<file path="src/rtl/scan_seq16_pkg.sv">
// Shared types and constants for the 16-line decoder scan sequencer.
package scan_seq16_pkg;

    typedef enum logic {
        IDLE = 1'b0,
        RUN  = 1'b1
    } state_t;

    localparam logic        MODE_CONT   = 1'b0;
    localparam logic        MODE_SWEEP  = 1'b1;
    localparam logic [15:0] ALL_SKIPPED = 16'hFFFF;

endpackage

</file>
<file path="src/rtl/scan_seq16_if.sv">
// Control/status bundle between a scan requester and the scan_seq16 sequencer.
interface scan_seq16_if #(parameter int DWELL_W = 8);

    logic               Start;
    logic               Stop;
    logic               Mode;
    logic [DWELL_W-1:0] Dwell;
    logic [15:0]        Skip;
    logic [3:0]         W;
    logic               En;
    logic               Busy;
    logic               Done;
    logic               Wrap;

    modport master (
        output Start, Stop, Mode, Dwell, Skip,
        input  W, En, Busy, Done, Wrap
    );

    modport slave (
        input  Start, Stop, Mode, Dwell, Skip,
        output W, En, Busy, Done, Wrap
    );

endinterface

</file>
<file path="src/rtl/next_unmasked16.sv">
// Skip-mask search: next unmasked line above the current one, and the lowest
// unmasked line overall.
module next_unmasked16
    import scan_seq16_pkg::*;
(
    input  logic [3:0]  cur_i,
    input  logic [15:0] skip_i,
    output logic [3:0]  next_o,
    output logic        found_above_o,
    output logic [3:0]  lowest_o,
    output logic        any_unmasked_o
);

    always_comb begin
        next_o         = 4'd0;
        found_above_o  = 1'b0;
        lowest_o       = 4'd0;
        any_unmasked_o = (skip_i != ALL_SKIPPED);
        // Scanning downwards leaves the lowest qualifying index as the winner.
        for (int i = 15; i >= 0; i--) begin
            if (!skip_i[i]) begin
                lowest_o = 4'(i);
                if (i > int'(cur_i)) begin
                    next_o        = 4'(i);
                    found_above_o = 1'b1;
                end
            end
        end
    end

endmodule

</file>
<file path="src/rtl/scan_seq16.sv">
// Scan sequencer driving the select code and enable of a 4-to-16 active-low
// decoder, with per-line dwell, skip mask, single-sweep and continuous modes.
module scan_seq16
    import scan_seq16_pkg::*;
#(
    parameter int DWELL_W = 8
) (
    input  logic        Clock,
    input  logic        Resetn,
    scan_seq16_if.slave bus
);

    state_t             state_q, state_d;
    logic               mode_q, mode_d;
    logic [DWELL_W-1:0] dwell_q, dwell_d;
    logic [15:0]        skip_q, skip_d;
    logic [DWELL_W-1:0] cnt_q, cnt_d;
    logic [3:0]         w_q, w_d;
    logic               en_q, en_d;
    logic               busy_q, busy_d;
    logic               done_q, done_d;
    logic               wrap_q, wrap_d;

    logic [15:0] mask_sel;
    logic [3:0]  next_idx;
    logic        found_above;
    logic [3:0]  lowest_idx;
    logic        any_unmasked;

    // In IDLE the live mask decides the first line; in RUN only the latched one counts.
    assign mask_sel = (state_q == IDLE) ? bus.Skip : skip_q;

    next_unmasked16 u_search (
        .cur_i          (w_q),
        .skip_i         (mask_sel),
        .next_o         (next_idx),
        .found_above_o  (found_above),
        .lowest_o       (lowest_idx),
        .any_unmasked_o (any_unmasked)
    );

    always_comb begin
        state_d = state_q;
        mode_d  = mode_q;
        dwell_d = dwell_q;
        skip_d  = skip_q;
        cnt_d   = cnt_q;
        w_d     = w_q;
        en_d    = en_q;
        busy_d  = busy_q;
        done_d  = 1'b0;
        wrap_d  = 1'b0;

        unique case (state_q)
            IDLE: begin
                w_d    = 4'd0;
                en_d   = 1'b0;
                busy_d = 1'b0;
                if (bus.Start && !bus.Stop) begin
                    mode_d  = bus.Mode;
                    dwell_d = bus.Dwell;
                    skip_d  = bus.Skip;
                    if (any_unmasked) begin
                        state_d = RUN;
                        w_d     = lowest_idx;
                        en_d    = 1'b1;
                        busy_d  = 1'b1;
                        cnt_d   = bus.Dwell;
                    end else begin
                        done_d = 1'b1;
                    end
                end
            end
            RUN: begin
                if (bus.Stop) begin
                    state_d = IDLE;
                    w_d     = 4'd0;
                    en_d    = 1'b0;
                    busy_d  = 1'b0;
                end else if (cnt_q != '0) begin
                    cnt_d = cnt_q - 1'b1;
                end else if (found_above) begin
                    w_d   = next_idx;
                    cnt_d = dwell_q;
                end else if (mode_q == MODE_SWEEP) begin
                    state_d = IDLE;
                    w_d     = 4'd0;
                    en_d    = 1'b0;
                    busy_d  = 1'b0;
                    done_d  = 1'b1;
                end else begin
                    w_d    = lowest_idx;
                    cnt_d  = dwell_q;
                    wrap_d = 1'b1;
                end
            end
            default: state_d = IDLE;
        endcase
    end

    always_ff @(posedge Clock or negedge Resetn) begin
        if (!Resetn) begin
            state_q <= IDLE;
            mode_q  <= MODE_CONT;
            dwell_q <= '0;
            skip_q  <= '0;
            cnt_q   <= '0;
            w_q     <= 4'd0;
            en_q    <= 1'b0;
            busy_q  <= 1'b0;
            done_q  <= 1'b0;
            wrap_q  <= 1'b0;
        end else begin
            state_q <= state_d;
            mode_q  <= mode_d;
            dwell_q <= dwell_d;
            skip_q  <= skip_d;
            cnt_q   <= cnt_d;
            w_q     <= w_d;
            en_q    <= en_d;
            busy_q  <= busy_d;
            done_q  <= done_d;
            wrap_q  <= wrap_d;
        end
    end

    assign bus.W    = w_q;
    assign bus.En   = en_q;
    assign bus.Busy = busy_q;
    assign bus.Done = done_q;
    assign bus.Wrap = wrap_q;

endmodule

</file>
<file path="src/flat_wrapper.sv">
// flat-port wrapper written by rule: the top's interface ports become plain ports
module scan_seq16_flat import scan_seq16_pkg::*;
#(
    parameter int DWELL_W = 8
)
  (Clock, Resetn, bus_Start, bus_Stop, bus_Mode, bus_Dwell, bus_Skip, bus_W, bus_En, bus_Busy, bus_Done, bus_Wrap);
  scan_seq16_if #(.DWELL_W(DWELL_W)) bus_i ();
  input  logic Clock;
  input  logic Resetn;
  input wire logic [$bits(bus_i.Start)-1:0] bus_Start;
  input wire logic [$bits(bus_i.Stop)-1:0] bus_Stop;
  input wire logic [$bits(bus_i.Mode)-1:0] bus_Mode;
  input wire logic [$bits(bus_i.Dwell)-1:0] bus_Dwell;
  input wire logic [$bits(bus_i.Skip)-1:0] bus_Skip;
  output wire logic [$bits(bus_i.W)-1:0] bus_W;
  output wire logic [$bits(bus_i.En)-1:0] bus_En;
  output wire logic [$bits(bus_i.Busy)-1:0] bus_Busy;
  output wire logic [$bits(bus_i.Done)-1:0] bus_Done;
  output wire logic [$bits(bus_i.Wrap)-1:0] bus_Wrap;
  assign bus_i.Start = bus_Start;
  assign bus_i.Stop = bus_Stop;
  assign bus_i.Mode = bus_Mode;
  assign bus_i.Dwell = bus_Dwell;
  assign bus_i.Skip = bus_Skip;
  assign bus_W = bus_i.W;
  assign bus_En = bus_i.En;
  assign bus_Busy = bus_i.Busy;
  assign bus_Done = bus_i.Done;
  assign bus_Wrap = bus_i.Wrap;
  scan_seq16 #(.DWELL_W(DWELL_W)) u_core (.Clock(Clock), .Resetn(Resetn), .bus(bus_i));
endmodule
</file>
<file path="config.mk">
export PLATFORM = ihp-sg13g2
export DESIGN_NAME = scan_seq16_flat
export DESIGN_NICKNAME = d
export VERILOG_FILES = /design/src/rtl/scan_seq16_pkg.sv /design/src/rtl/scan_seq16_if.sv /design/src/rtl/next_unmasked16.sv /design/src/rtl/scan_seq16.sv /design/src/flat_wrapper.sv
export SDC_FILE = /design/constraint.sdc
export NUM_CORES = 1
export LEC_CHECK = 0
export ABC_AREA = 0
export BUFFER_PORTS_ARGS = -buffer_cell sg13g2_buf_2
export CAP_MARGIN = 20
export CORE_MARGIN = 22
export CORE_UTILIZATION = 40
export DETAILED_ROUTE_END_ITERATION = 7
export GPL_ROUTABILITY_DRIVEN = 0
export GPL_TIMING_DRIVEN = 0
export PLACE_DENSITY = 0.63
export SLEW_MARGIN = 30
export SYNTH_ARGS = -nofsm -noshare
export SYNTH_HDL_FRONTEND = slang
export SYNTH_SLANG_ARGS = --single-unit
</file>
<file path="constraint.sdc">
create_clock -name Clock -period 1.6 [get_ports Clock]
set_input_delay 0.32 -clock Clock [delete_from_list [all_inputs] [get_ports Clock]]
set_output_delay 0.32 -clock Clock [all_outputs]
set_load 0.01 [all_outputs]
</file>
<file path="ihp-sg13g2_excerpts/config.mk">
# Some lines of ihp-sg13g2/config.mk
# The design's config.mk overrides what is set with ?=.
export DONT_USE_CELLS += \
sg13g2_lgcp_1 \
sg13g2_sighold \
sg13g2_slgcp_1 \
sg13g2_dfrbp_2
export IO_PLACER_V ?= Metal2
export IO_PLACER_H ?= Metal3
export MIN_ROUTING_LAYER    ?= Metal2
export MAX_ROUTING_LAYER    ?= Metal5
</file>
<file path="ihp-sg13g2_excerpts/tech.lef">
# Some lines of ihp-sg13g2/lef/sg13g2_tech.lef
LAYER Metal2
  TYPE ROUTING ;
  DIRECTION VERTICAL ;
  PITCH 0.48 ;
  WIDTH 0.20 ;
END Metal2
LAYER Metal3
  TYPE ROUTING ;
  DIRECTION HORIZONTAL ;
  PITCH 0.42 ;
  WIDTH 0.20 ;
END Metal3
LAYER Metal4
  TYPE ROUTING ;
  DIRECTION VERTICAL ;
  PITCH 0.48 ;
  WIDTH 0.20 ;
END Metal4
LAYER Metal5
  TYPE ROUTING ;
  DIRECTION HORIZONTAL ;
  PITCH 0.42 ;
  WIDTH 0.20 ;
END Metal5
# Some lines of ihp-sg13g2/lef/sg13g2_stdcell.lef
SITE CoreSite
  CLASS CORE ;
  SIZE 0.48 BY 3.78 ;
END CoreSite
</file>
<file path="ihp-sg13g2_excerpts/setRC.tcl">
# Some lines of ihp-sg13g2/setRC.tcl
# Resistance in kohm and capacitance in pF, per um of wire. Final timing uses extracted values instead.
set_layer_rc -layer Metal2 -resistance 2.53519E-03 -capacitance 1.69121E-04
set_layer_rc -layer Metal3 -resistance 1.54329E-03 -capacitance 1.82832E-04
set_layer_rc -layer Metal4 -resistance 6.31424E-04 -capacitance 1.66454E-04
set_layer_rc -layer Metal5 -resistance 6.84051E-04 -capacitance 8.57431E-05
set_wire_rc -signal -resistance 2.07259E-03 -capacitance 1.73072E-04
set_wire_rc -clock -resistance 2.48603E-03 -capacitance 1.44812E-04
</file>
<file path="ihp-sg13g2_excerpts/cells.lib">
/* Excerpt of the cell library that the flow read, with its values unchanged. It holds, for a
   selection of cell families, the type with the most instances after synthesis of run 1. Some cells
   of the worst setup path after layout of run 1 are included. Some of that path's arcs have their
   delay table, with only the index points near the path's slews and loads. Where several tables fit
   an arc's edges, the slowest sets its delay; tables that set no delay on this path are left out.
   Further tables are examples, with their first few index points only. Everything else is left out.
   */
/* ihp-sg13g2/lib/sg13g2_stdcell_typ_1p20V_25C.lib */
library (sg13g2_stdcell_typ_1p20V_25C) {
  delay_model : table_lookup;
  capacitive_load_unit (1,pf);
  leakage_power_unit : "1pW";
  time_unit : "1ns";
  voltage_unit : "1V";
  nom_temperature : 25;
  nom_voltage : 1.2;
  operating_conditions (sg13g2_stdcell_typ_1p20V_25C) {
    process : 1;
    temperature : 25;
    voltage : 1.2;
  }
  lu_table_template (TIMING_DELAY_7x7ds1) {
    variable_1 : input_net_transition;
    variable_2 : total_output_net_capacitance;
  }
  power_lut_template (passive_POWER_7x1ds1) {
    variable_1 : input_transition_time;
  }
  cell (sg13g2_a22oi_1) {
    area : 10.8486;
    pin (Y) {
      direction : "output";
      function : "!((A1*A2)+(B1*B2))";
      timing () {
        related_pin : "A2";
        timing_sense : negative_unate;
        timing_type : combinational;
        when : "(A1 * B1)";
        cell_rise (TIMING_DELAY_7x7ds1) {
          index_1 ("0.0966, 0.174, 0.3294");
          index_2 ("0.001, 0.0234, 0.039");
          values ( \
            "0.0914372, 0.225951, 0.315976", \
            "0.110246, 0.254308, 0.345001", \
            "0.135567, 0.304329, 0.400462" \
          );
        }
      }
    }
    pin (A1) {
      direction : "input";
      capacitance : 0.00310361;
    }
    pin (A2) {
      direction : "input";
      capacitance : 0.00309569;
    }
    pin (B1) {
      direction : "input";
      capacitance : 0.00303787;
    }
    pin (B2) {
      direction : "input";
      capacitance : 0.00301539;
    }
  }
  cell (sg13g2_buf_8) {
    area : 23.5872;
    pin (X) {
      direction : "output";
      function : "A";
      timing () {
        related_pin : "A";
        timing_sense : positive_unate;
        timing_type : combinational;
        cell_fall (TIMING_DELAY_7x7ds1) {
          index_1 ("0.0186, 0.0966");
          index_2 ("0.001, 0.1872, 0.312");
          values ( \
            "0.0630408, 0.128584, 0.164302", \
            "0.100198, 0.166951, 0.202729" \
          );
        }
      }
    }
    pin (A) {
      direction : "input";
      capacitance : 0.00856578;
    }
  }
  cell (sg13g2_dfrbpq_1) {
    area : 48.9888;
    cell_leakage_power : 510.516;
    pin (Q) {
      direction : "output";
      function : "IQ";
    }
    pin (CLK) {
      direction : "input";
      capacitance : 0.00276968;
      internal_power () {
        rise_power (passive_POWER_7x1ds1) {
          index_1 ("0.0186, 0.0966");
          values ( \
            "0.0110468, 0.0106605" \
          );
        }
      }
    }
    pin (D) {
      direction : "input";
      capacitance : 0.00141962;
    }
    pin (RESET_B) {
      direction : "input";
      capacitance : 0.00508666;
    }
    ff (IQ,IQN) {
      clear : "RESET_B'";
      clocked_on : "CLK";
      next_state : "D";
    }
  }
  cell (sg13g2_dfrbpq_2) {
    area : 50.8032;
    pin (Q) {
      direction : "output";
      function : "IQ";
      timing () {
        related_pin : "CLK";
        timing_sense : non_unate;
        timing_type : rising_edge;
        cell_fall (TIMING_DELAY_7x7ds1) {
          index_1 ("0.0186, 0.0966");
          index_2 ("0.001, 0.0468");
          values ( \
            "0.166796, 0.229169", \
            "0.204373, 0.266674" \
          );
        }
      }
    }
    pin (CLK) {
      direction : "input";
      capacitance : 0.00277906;
    }
    pin (D) {
      direction : "input";
      capacitance : 0.00142328;
    }
    pin (RESET_B) {
      direction : "input";
      capacitance : 0.00513072;
    }
    ff (IQ,IQN) {
      clear : "RESET_B'";
      clocked_on : "CLK";
      next_state : "D";
    }
  }
  cell (sg13g2_mux2_1) {
    area : 18.144;
    cell_leakage_power : 246.339;
    pin (X) {
      direction : "output";
      function : "(!S*A0)+(S*A1)";
      timing () {
        related_pin : "S";
        timing_sense : negative_unate;
        timing_type : combinational;
        when : "(A0 * !A1)";
        cell_fall (TIMING_DELAY_7x7ds1) {
          index_1 ("0.0186, 0.0966");
          index_2 ("0.001, 0.0234");
          values ( \
            "0.138607, 0.204684", \
            "0.171992, 0.237997" \
          );
        }
      }
    }
    pin (A0) {
      direction : "input";
      capacitance : 0.00278055;
    }
    pin (A1) {
      direction : "input";
      capacitance : 0.00288461;
    }
    pin (S) {
      direction : "input";
      capacitance : 0.00505031;
    }
  }
  cell (sg13g2_nand4_1) {
    area : 10.8864;
    pin (Y) {
      direction : "output";
      function : "!(A*B*C*D)";
      timing () {
        related_pin : "C";
        timing_sense : negative_unate;
        timing_type : combinational;
        cell_fall (TIMING_DELAY_7x7ds1) {
          index_1 ("0.0186, 0.0966");
          index_2 ("0.001, 0.0234");
          values ( \
            "0.0791897, 0.257114", \
            "0.10484, 0.287102" \
          );
        }
      }
    }
    pin (A) {
      direction : "input";
      capacitance : 0.00287103;
    }
    pin (B) {
      direction : "input";
      capacitance : 0.00301034;
    }
    pin (C) {
      direction : "input";
      capacitance : 0.00302907;
    }
    pin (D) {
      direction : "input";
      capacitance : 0.00299934;
    }
  }
  cell (sg13g2_nor4_2) {
    area : 21.7728;
    pin (Y) {
      direction : "output";
      function : "!(A+B+C+D)";
      timing () {
        related_pin : "D";
        timing_sense : negative_unate;
        timing_type : combinational;
        cell_rise (TIMING_DELAY_7x7ds1) {
          index_1 ("0.0186, 0.0966");
          index_2 ("0.001, 0.0468");
          values ( \
            "0.0622659, 0.339914", \
            "0.0865372, 0.365531" \
          );
        }
      }
    }
    pin (A) {
      direction : "input";
      capacitance : 0.00575888;
    }
    pin (B) {
      direction : "input";
      capacitance : 0.00571716;
    }
    pin (C) {
      direction : "input";
      capacitance : 0.00567206;
    }
    pin (D) {
      direction : "input";
      capacitance : 0.00553397;
    }
  }
  cell (sg13g2_o21ai_1) {
    area : 9.072;
    cell_leakage_power : 126.64;
    pin (Y) {
      direction : "output";
      function : "!((A1+A2)*B1)";
    }
    pin (A1) {
      direction : "input";
      capacitance : 0.00337155;
    }
    pin (A2) {
      direction : "input";
      capacitance : 0.0033406;
    }
    pin (B1) {
      direction : "input";
      capacitance : 0.00320963;
    }
  }
}
</file>
# ---- Yosys cells after proc, flatten, opt, wreduce, memory -nomap -nowiden
# Index checks and enable logic that the tools add are counted.
dict set report op_classes {
  add_sub_neg 1
  n_lt_le_gt_ge 15
  eq_ne 8
  n_mux 114
  bitwise_logic 1
  reduce_logical 6
}
# operator count
set ops {}
lappend ops {{two-way mux 4 bit} 52}
lappend ops {{two-way mux 1 bit} 50}
lappend ops {{two-way mux 8 bit} 6}
lappend ops {{greater-than comparator 4 bit, first input constant} 8}
lappend ops {{greater-than comparator 3 x 4 -> 1 bit, first input constant} 4}
lappend ops {{two-way mux 16 bit} 1}
lappend ops {{inequality test 16 bit, second input constant} 1}
lappend ops {{one-hot mux 8 bit (2 select lines)} 1}
lappend ops {{inequality test 3 bit, second input constant} 3}
lappend ops {{greater-than comparator 2 x 4 -> 1 bit, first input constant} 2}
lappend ops {{one-hot mux 4 bit (2 select lines)} 1}
lappend ops {{nonzero test 8 bit} 1}
lappend ops {{subtractor 8 x 1 -> 8 bit, second input constant} 1}
lappend ops {{one-hot mux 1 bit (2 select lines)} 3}
lappend ops {{greater-than comparator 1 x 4 -> 1 bit, first input constant} 1}
lappend ops {{inequality test 2 bit, second input constant} 2}
lappend ops {{inequality test 4 bit, second input constant} 1}
lappend ops {{AND reduction 4 bit} 1}
lappend ops {{AND reduction 3 bit} 1}
lappend ops {{inequality test 2 x 1 -> 1 bit, second input constant} 1}
lappend ops {{AND reduction 2 bit} 1}
lappend ops {{logical AND 1 bit} 1}
lappend ops {{zero test 1 bit} 1}
lappend ops {{inverter 1 bit} 1}
dict set report word_totals {
  register_bits 41
  input_bits 29
  out_inout_bits 8
  wordCells 154
}

# ---- Longest topological paths before layout
# Gate-level depths: netlist of run 1.
dict set report depth {
  depth_word 35
  ltp_mapped 10
  ltp_nobuf 7
}

# ---- Cells and area by module
# Synthesis of run 1 repeated with hierarchy kept, for this count alone.
dict set report hier_totals {
  cells_unflattened 304
  area_unflattened_um2 4771.3
}
# module n_inst cells_each area_per_inst_um2 seq_area_each_um2
set modules_own_cells {}
lappend modules_own_cells {scan_seq16 1 191 3744.7 2008.5}
lappend modules_own_cells {next_unmasked16 1 113 1026.7 0.0}

# ---- Worst setup path after synthesis of run 1
# No wires, ideal clock.
dict set report synth_path {
  path_type {input-to-reg}
  start {in bus_Skip[11]}
  end {reg u_core.cnt_q[0]}
  setup_ns 0.122
  arrival_time_ns 1.431
  required_ns 1.478
  path_slack_ns 0.047
  stages 8
  path_buffers 1
  cell_sequence {nand3b_1 -> and3_1 -> a221oi_1 -> nand4_1 -> nor4_2 -> nand2b_1 -> buf_8 -> mux2_1}
}
dict set report synth_between {
  elab_chain_len 26
  word_cells_on_any_way 30
  cone_classes {eq/ne: 3; mux: 26; reduce/logical: 1}
}
# element line
set synth_rtl {}
lappend synth_rtl {{start: declaration} flat_wrapper.sv:14} ;# input wire logic [$bits(bus_i.Skip)-1:0] bus_Skip;
lappend synth_rtl {{two-way mux 16 bit *} scan_seq16.sv:31} ;# assign mask_sel = (state_q == IDLE) ? bus.Skip : skip_q;
lappend synth_rtl {{two-way mux 1 bit} next_unmasked16.sv:21} ;# if (!skip_i[i]) begin
lappend synth_rtl {{two-way mux 1 bit} next_unmasked16.sv:23} ;# if (i > int'(cur_i)) begin
lappend synth_rtl {{two-way mux 1 bit} next_unmasked16.sv:21}
lappend synth_rtl {{two-way mux 1 bit} next_unmasked16.sv:23}
lappend synth_rtl {{two-way mux 1 bit} next_unmasked16.sv:21}
lappend synth_rtl {{two-way mux 1 bit} next_unmasked16.sv:23}
lappend synth_rtl {{two-way mux 1 bit} next_unmasked16.sv:21}
lappend synth_rtl {{[... 10 more ...]} --}
lappend synth_rtl {{two-way mux 1 bit} next_unmasked16.sv:23}
lappend synth_rtl {{two-way mux 1 bit} next_unmasked16.sv:21}
lappend synth_rtl {{two-way mux 1 bit} next_unmasked16.sv:23}
lappend synth_rtl {{two-way mux 1 bit} next_unmasked16.sv:21}
lappend synth_rtl {{two-way mux 8 bit} scan_seq16.sv:82} ;# end else if (found_above) begin
lappend synth_rtl {{two-way mux 8 bit} scan_seq16.sv:80} ;# end else if (cnt_q != '0) begin
lappend synth_rtl {{two-way mux 8 bit} scan_seq16.sv:75} ;# if (bus.Stop) begin
lappend synth_rtl {{one-hot mux 8 bit (2 select lines)} scan_seq16.sv:54} ;# unique case (state_q)
lappend synth_rtl {{end signal: assignment} scan_seq16.sv:118} ;# cnt_q <= cnt_d;
lappend synth_rtl {{end: declaration} scan_seq16.sv:17} ;# logic [DWELL_W-1:0] cnt_q, cnt_d;
# Every way passes the cells marked *; elsewhere a longest branch is shown, timed or not. The select of a mux whose other input is x is not followed.
# A chain may end at the register's enable or synchronous reset.

# ---- Worst setup path after layout of run 1
dict set report layout_path {
  start {reg u_core.state_q}
  end {reg u_core.cnt_q[4]}
}
dict set report layout_between {
  elab_chain_len 34
  word_cells_on_any_way 41
  cone_classes {eq/ne: 5; mux: 34; bitwise: 1; reduce/logical: 1}
}
# element line
set layout_rtl {}
lappend layout_rtl {{start: declaration} scan_seq16.sv:13} ;# state_t state_q, state_d;
lappend layout_rtl {{start signal: assignment} scan_seq16.sv:114} ;# state_q <= state_d;
lappend layout_rtl {{two-way mux 16 bit} scan_seq16.sv:31}
lappend layout_rtl {{two-way mux 1 bit} next_unmasked16.sv:21}
lappend layout_rtl {{two-way mux 1 bit} next_unmasked16.sv:23}
lappend layout_rtl {{two-way mux 1 bit} next_unmasked16.sv:21}
lappend layout_rtl {{two-way mux 1 bit} next_unmasked16.sv:23}
lappend layout_rtl {{two-way mux 1 bit} next_unmasked16.sv:21}
lappend layout_rtl {{two-way mux 1 bit} next_unmasked16.sv:23}
lappend layout_rtl {{two-way mux 1 bit} next_unmasked16.sv:21}
lappend layout_rtl {{[... 18 more ...]} --}
lappend layout_rtl {{two-way mux 1 bit} next_unmasked16.sv:23}
lappend layout_rtl {{two-way mux 1 bit} next_unmasked16.sv:21}
lappend layout_rtl {{two-way mux 1 bit} next_unmasked16.sv:23}
lappend layout_rtl {{two-way mux 1 bit} next_unmasked16.sv:21}
lappend layout_rtl {{two-way mux 8 bit} scan_seq16.sv:82}
lappend layout_rtl {{two-way mux 8 bit} scan_seq16.sv:80}
lappend layout_rtl {{two-way mux 8 bit} scan_seq16.sv:75}
lappend layout_rtl {{one-hot mux 8 bit (2 select lines)} scan_seq16.sv:54}
# Several ways; a longest one is shown, not always the timed one. The select of a mux whose other input is x is not followed.

# ---- The excerpt's cells in the synthesized netlist of run 1
# lib_cell count total_area_um2
set synth_cells_by_type {}
lappend synth_cells_by_type {mux2_1 42 762.0}
lappend synth_cells_by_type {o21ai_1 42 381.0}
lappend synth_cells_by_type {dfrbpq_1 41 2008.5}
lappend synth_cells_by_type {a22oi_1 11 119.3}
lappend synth_cells_by_type {nand4_1 3 32.7}
lappend synth_cells_by_type {buf_8 2 47.2}
lappend synth_cells_by_type {nor4_2 2 43.5}
lappend synth_cells_by_type {{types not in the excerpt (24)} 192 1798.1}
lappend synth_cells_by_type {total 335 5192.4}

# ---- Worst setup path after layout of run 1, arc by arc
# With extracted wires. A load is pins plus wire; the timer also models wire resistance, so a delay can differ from the table's value at that load.
dict set report layout_launch {
  path_type {reg-to-reg}
  launch_clk_at_ns 0.2387
}
# lib_cell pins edge_in_out input_wire_delay_ns input_transition_ns output_load_pF arc_delay_ns out_arrival_ns
set layout_path_arcs {}
lappend layout_path_arcs {dfrbpq_2 CLK->Q rise->fall 0.0000 0.0505 0.0239 0.2132 0.4518}
lappend layout_path_arcs {buf_8 A->X fall->fall 0.0002 0.0491 0.0375 0.0902 0.5423}
lappend layout_path_arcs {buf_16 A->X fall->fall 0.0008 0.0295 0.0207 0.0718 0.6148}
lappend layout_path_arcs {buf_1 A->X fall->fall 0.0005 0.0202 0.0071 0.0684 0.6837}
lappend layout_path_arcs {nand3b_1 A_N->Y fall->fall 0.0001 0.0311 0.0142 0.1623 0.8461}
lappend layout_path_arcs {a22oi_1 A2->Y fall->rise 0.0001 0.1389 0.0143 0.1845 1.0308}
lappend layout_path_arcs {nand2b_1 A_N->Y rise->rise 0.0002 0.1552 0.0096 0.1267 1.1577}
lappend layout_path_arcs {nand4_1 C->Y rise->fall 0.0000 0.0596 0.0048 0.1233 1.2810}
lappend layout_path_arcs {buf_2 A->X fall->fall 0.0000 0.1164 0.0182 0.1269 1.4080}
lappend layout_path_arcs {nor4_2 D->Y fall->rise 0.0006 0.0422 0.0071 0.1064 1.5150}
lappend layout_path_arcs {nand2b_1 A_N->Y rise->rise 0.0001 0.1226 0.0090 0.1163 1.6314}
lappend layout_path_arcs {buf_8 A->X rise->rise 0.0000 0.0507 0.0266 0.0814 1.7128}
lappend layout_path_arcs {buf_16 A->X rise->rise 0.0006 0.0275 0.0635 0.0723 1.7856}
lappend layout_path_arcs {mux2_1 S->X rise->fall 0.0010 0.0291 0.0058 0.1571 1.9437}
dict set report layout_path_end {
  arrival_time_ns 1.9438
  required_ns 1.7190
  path_slack_ns -0.2247
}

==> reports/qor.yml, run 1 <==
utilization_pct: 50.92
insertion_delay_ps: 240
clk_pin_slew_ps: 50
clock.fmax_mhz: 548.0
setup_viol: 16
clkSinkCount: 41
yosysWarnings: 1
io_buffers: 36
synth-seq-cells: 41
slew_violations: 0
overflow: 0
fin_total_pwr_mw: 2.886
worst_pin_slew_ps: 271.2
antenna_left: 0
finalHoldViolCount: 0
synth_fp_nets: 364
worst_slew_margin_rel_pct: 89.18
syn_area_per_cell_um2: 15.50
skew_ps: 7.154
cts_tree: "built"
dpl_cell_area_um2: 5686
post-route-period-util_pct: 114.0
die_y_um: 157.9
synth_cell_types: 31
hp-class: "input port to flop"
violations: "negative setup slack"
drt_iter0_drc: 240
cpPeakStageDelay_ps: 210
io_pins: 37
setup_slack_ps: -224.7
rows: 29
cts_max_level: 3
worstSetupPathType: "flop to flop"
drt-pass1-iter-count: 4
n_antenna_cell: 0
final_cells: 442
fin_area_um2: 6350
critPathMaxFanout: 8
cp_top_family: "simple AND/OR/NAND/NOR gates"
start_util_pct: 41.64
crit_path_top_delay_cell: "dfrbpq_2"
path_buf_inv: 6
synth_area_um2: 5193
hold_slack_ps: 252.0
grt_first_pass_wirelength_um: 20870
final_nets: 466
synthCells: 335
placed_cells: 394
drt_wl_total_um: 13290
viasPerCell: 6.744
required_ps: 1720
die_area_um2: 24950
reg2reg_slack_ps: -220
crit_chain: "buf_8 -> buf_16 -> buf_1 -> nand3b_1 -> a22oi_1 -> nand2b_1 -> nand4_1 -> buf_2 -> nor4_2 -> nand2b_1 -> buf_8 -> buf_16 -> mux2_1"
area_growth_pct: 22.29
grt_max_degree: 9
ys_seq_area_share_pct: 38.68
drv_cap: 0
fin_setup_tns_ps: -2414
crit_arrival_ps: 1940
first_global_vias: 3093
critPathLaunchType: "flop"
outcome: "finished with violations"
final_layout_size_suffix_gt1_share_pct: 20.14
dp_hpwl_um: 9830
die_w_um: 157.9
dp_slack_ps: -761.4
powerDensity_nw_per_um2: 454.5
nFillCells: 741
end_kind: "flop"
rsz0062_at_grt: "true"
track_usage_pct: 7.618
drv_fanout: 0
peakVddDrop_uv: 4099
fin_crit_ps: 1825
drc: 0
vias: 2981
core_area_um2: 12470
cts.path.max_buffers: 2
taps: 0
synth_flop_cell: "dfrbpq_1"
cts_buffers: 9
ctsRootBufferMaster: "buf_4"
avgRoutedWirePerCell_um: 30.07
antenna_found_initial: 0
p_leak_nw: 416.4
==> sequential cells by signal, summed over array words and instances (netlist names) <==
signal	count
u_core.bus.Done	1
u_core.bus.En	1
u_core.bus.W	4
u_core.bus.Wrap	1
u_core.cnt_q	8
u_core.dwell_q	8
u_core.mode_q	1
u_core.skip_q	16
u_core.state_q	1
==> cell type report <==
type | instances | area, um^2 | area share (%)
buffer | 17 | 181.4 | 2.857
sequential | 41 | 2012 | 31.69
clock buffer | 9 | 130.6 | 2.057
timing repair buffer | 91 | 938.0 | 14.77
multi-input combinational | 264 | 2977 | 46.89
clock inverter | 7 | 38.10 | 0.6000
inverter | 13 | 72.58 | 1.143
==> cells in the mapped netlist (7+ instances only) <==
cell type / n / area [um^2]
nor2_1: 19 / 137.9
mux2_1: 42 / 762.0
buf_1: 12 / 87.09
a221oi_1: 11 / 159.7
nor3_1: 7 / 63.50
or2_1: 9 / 81.65
nand2b_1: 14 / 127.0
and2_1: 8 / 72.58
nand3_1: 18 / 163.3
nand2_1: 26 / 188.7
dfrbpq_1: 41 / 2009
o21ai_1: 42 / 381.0
a21o_1: 7 / 88.91
nand3b_1: 12 / 152.4
inv_1: 13 / 70.76
a21oi_1: 12 / 108.9
a22oi_1: 11 / 119.3
==> metal layers <==
| layer | wire length [um] | GRT usage, % | up-vias |
|---|---|---|---|
| Metal5 | 14 | 0 | - |
| Metal4 | 678 | 0.6574 | 2 |
| Metal3 | 5966 | 11.84 | 114 |
| Metal2 | 6632 | 18.90 | 1405 |
| Metal1 | - | - | 1460 |
==> final timing paths <==
kind / start / to / cells past startpoint
setup / recovery: u_core.state_q / u_core.cnt_q[4] / 13
hold / removal: bus_Dwell[0] / u_core.dwell_q[0] / 3
setup reg to reg: u_core.state_q / u_core.cnt_q[4] / 13
hold reg to reg: u_core.dwell_q[0] / u_core.dwell_q[0] / 2
max in group asynchronous: Resetn / u_core.dwell_q[5] / 4
min in group asynchronous: Resetn / u_core.cnt_q[3] / 3
==> tightest hold or removal path: stages <==
cell     delay [ps]
buf_2            60
nand2_1          30
o21ai_1          40
==> power by group <==
part,switching [mW],total [mW],internal (mW)
Combinational,0.324,0.671,0.347
Clock,0.265,0.485,0.220
Sequential,0.119,1.73,1.61
Total,0.707,2.89,2.18
==> layout by cell type (no fill, tap or decap), types with 5 or more instances in the layout <==
cell type / count
buf_4: 12
nand3_1: 18
dfrbpq_1: 39
nor2_1: 17
a22oi_1: 11
and2_1: 8
inv_1: 19
nor3_1: 6
a221oi_1: 11
buf_2: 56
or2_1: 9
buf_1: 40
nand2b_1: 14
buf_8: 6
a21o_1: 7
o21ai_1: 42
and3_1: 5
mux2_1: 42
nand3b_1: 12
a21oi_1: 9
nand2_1: 26
==> cells by family (layout without fill, tap and decap cells) <==
| family | Yosys count | in the layout | share of synthesized area, % |
|---|---|---|---|
| AND/OR/NAND/NOR | 135 | 135 | 24.43 |
| XOR/XNOR | 4 | 4 | 1.118 |
| multiplexers | 42 | 42 | 14.68 |
| buffers and inverters | 30 | 137 | 4.578 |
| flip-flops | 41 | 41 | 38.68 |
| AO/OA/AOI/OAI | 83 | 83 | 16.52 |
==> repair_timing <==
item | CTS | global route
endpoints found under the setup margin | 36 | 36
hold buffers | 0 | 0
setup buffers | 60 | 4
hold endpoints to repair | 0 | 0
gates resized for setup | 39 | 10
pin swaps | 21 | 14
(Power assumes the default switching activity.)
==> inputs of run 2 (changes only) <==
PLACE_DENSITY = 0.69   (was 0.63)
==> run 2 against run 1 <==
  * Via count is 1.5% higher
  * Design area increased by 2.5%
  * Combinational power increased by 3.3%
  * The flow still finishes with violations (negative setup slack)
  * Worst hold slack gained 11 ps
  * Largest cell class unchanged
  * Fmax grew 2.7%
==> reports/qor.yml, run 2 (synthesis gave the netlist of run 1 again) <==
outcome: "finished with violations"
violations: "negative setup slack"
drc: 0  # unchanged
critPathMaxFanout: 7  # -1
rows: 29  # unchanged
vias: 3025  # +1.5%
io_pins: 37  # unchanged
cts_tree: "built"
cts.path.max_buffers: 2  # unchanged
drt_wl_total_um: 13090  # -1.5%
ctsRootBufferMaster: "buf_4"
io_buffers: 36  # unchanged
avgRoutedWirePerCell_um: 28.96  # -3.7%
hp-class: "input port to flop"
clock.fmax_mhz: 563.1  # +2.7%
setup_slack_ps: -176.0  # +48.74 ps
rsz0062_at_grt: "true"
clkSinkCount: 41  # unchanged
worst_pin_slew_ps: 266.0  # -5.200 ps
setup_viol: 15  # -1
wl_metal2_um: 6301  # -5.0%
r2r_end: "u_core.cnt_q[2]"
comb_power_share_pct: 23.9  # +0.7 points
hold_slack_ps: 262.5  # +10.55 ps
largest_register: "u_core.skip_q"
p_sw_mw: 0.6953  # -1.7%
top_layer: "Metal5"
final_layout_size_suffix_gt1_share_pct: 19.91  # -0.22 points
peakVddDrop_uv: 5498  # +34%
worstSetupPathType: "flop to flop"
placed_cells: 394  # unchanged
min_from: "bus_Dwell[0]"
mostFrequentLayoutCells: "buf_1, buf_2, o21ai_1"
seq_power_share_pct: 59.8  # -0.2 points
whs_endpoint: "u_core.dwell_q[0]"
largest_reg_flops: 16  # unchanged
mostFrequentLayoutCell: "buf_1"
first_global_vias: 3045  # -1.6%
core_area_um2: 12470  # unchanged
fin_total_pwr_mw: 2.898  # +0.40%
cp_top_family: "simple AND/OR/NAND/NOR gates"
grt_first_pass_wirelength_um: 20090  # -3.7%
die_w_um: 157.9  # unchanged
internal-power_mw: 2.202  # +1.1%
wl_metal3_um: 5440  # -8.8%
taps: 0  # unchanged
drv_fanout: 0  # unchanged
drt-pass1-iter-count: 4  # unchanged
slew_violations: 0  # unchanged
grt_max_degree: 9  # unchanged
reg.largest.list: "u_core.skip_q x16, u_core.cnt_q x8, u_core.dwell_q x8"
n_antenna_cell: 0  # unchanged
cts_buffers: 9  # unchanged
crit_path_top_delay_cell: "and4_1"
antenna_left: 0  # unchanged
cts_max_level: 3  # unchanged
final_nets: 476  # +2.1%
crit_chain: "buf_8 -> buf_16 -> nand3b_1 -> buf_4 -> buf_1 -> a22oi_1 -> and4_1 -> nor2_1 -> nor4_2 -> nand2b_1 -> buf_8 -> buf_16 -> mux2_1"
drt_iter0_drc: 289  # +20%
die_y_um: 157.9  # unchanged
insertion_delay_ps: 240  # about the same
r2r-start: "u_core.state_q"
viasPerCell: 6.692  # -0.77%
drv_cap: 0  # unchanged
pwr-share-clk_pct: 16.3  # -0.5 points
worst_slew_margin_rel_pct: 89.39  # +0.21 points
dpl_cell_area_um2: 5686  # unchanged
end_kind: "flop"
reg2reg_slack_ps: -180  # +50 ps
antenna_found_initial: 0  # unchanged
cpPeakStageDelay_ps: 230  # +20 ps
track_usage_pct: 7.336  # -0.28 points
area_growth_pct: 25.33
p_leak_nw: 413.7  # -0.65%
path_depth: 13  # unchanged
fin_area_um2: 6508  # +2.5%
die_area_um2: 24950  # unchanged
overflow: 0  # unchanged
cp-startpoint: "u_core.state_q"
nFillCells: 717  # -3.2%
final_cells: 452  # +2.3%
fin_crit_ps: 1776  # -48.75 ps
route.metal4.wl_um: 1297  # +91%
required_ps: 1720  # about the same
start_util_pct: 41.64  # unchanged
crit_arrival_ps: 1890  # -50 ps
finalHoldViolCount: 0  # unchanged
clk_pin_slew_ps: 50  # about the same
skew_ps: 8.573  # +1.419 ps
r2r_cells: 13  # unchanged
post-route-period-util_pct: 111.0  # -3.0 points
hold_path_depth: 3  # unchanged
path_buf_inv: 6  # unchanged
powerDensity_nw_per_um2: 445.3  # -2.0%
critPathLaunchType: "flop"
switching_share_pct: 23.99  # -0.52 points
dp_hpwl_um: 9381  # -4.6%
-- run 2: power groups by stage --
stage | Combinational, mW | Clock (mW) | Sequential (mW)
2_1_floorplan | 0.419 | 0 | 1.71
3_3_place_gp | 0.548 | 0 | 1.74
3_5_place_dp | 0.577 | 0 | 1.75
4_1_cts | 0.639 | 0.482 | 1.73
5_1_grt | 0.756 | 0.524 | 1.75
6_report | 0.693 | 0.473 | 1.73
-- run 2: cell type report --
| cell class | instances | area, um^2 | share of cell area, % |
|---|---|---|---|
| repair buffers | 101 | 1052 | 16.17 |
| clock inverters | 7 | 38.10 | 0.5854 |
| inverters | 13 | 72.58 | 1.115 |
| multi-input cells | 264 | 2987 | 45.89 |
| plain buffers | 17 | 215.9 | 3.318 |
| flip-flops and latches | 41 | 2012 | 30.92 |
| clock buffers | 9 | 130.6 | 2.007 |
-- run 2: tightest hold or removal path, cell delays in order --
cell and delay [ps]:
buf_2 60, nand2_1 30, o21ai_1 40
-- run 2: repair_timing --
action	in CTS	in global routing
setup endpoints to repair	35	33
gates resized for setup	35	19
setup buffers	48	13
pin swaps	14	16
hold buffers	0	0
-- run 2: worst max-delay path by stage --
stage	endpoint
after floorplan	u_core.cnt_q[0]
after global placement	u_core.cnt_q[5]
after detailed placement	u_core.cnt_q[2]
after CTS	u_core.cnt_q[5]
after global routing	u_core.cnt_q[5]
final	u_core.cnt_q[2]
-- run 2: metrics by stage --
step | TNS [ps] | setup slack (ps) | utilization, %
global route | -3388 | -280.9 | 52.19
finish | -1808 | -176.0 | 52.19
global placement | -2300 | -267.9 | 44.26
CTS | -1425 | -174.9 | 50.82
floorplan | 0 | 47.07 | -
detailed placement | -8057 | -692.8 | 45.60
-- run 2: per-layer routing --
layer | track usage [%] | vias up
Metal1 | - | 1477
Metal2 | 18.84 | 1380
Metal3 | 10.93 | 161
Metal4 | 0.6011 | 7
Metal5 | 0 | -
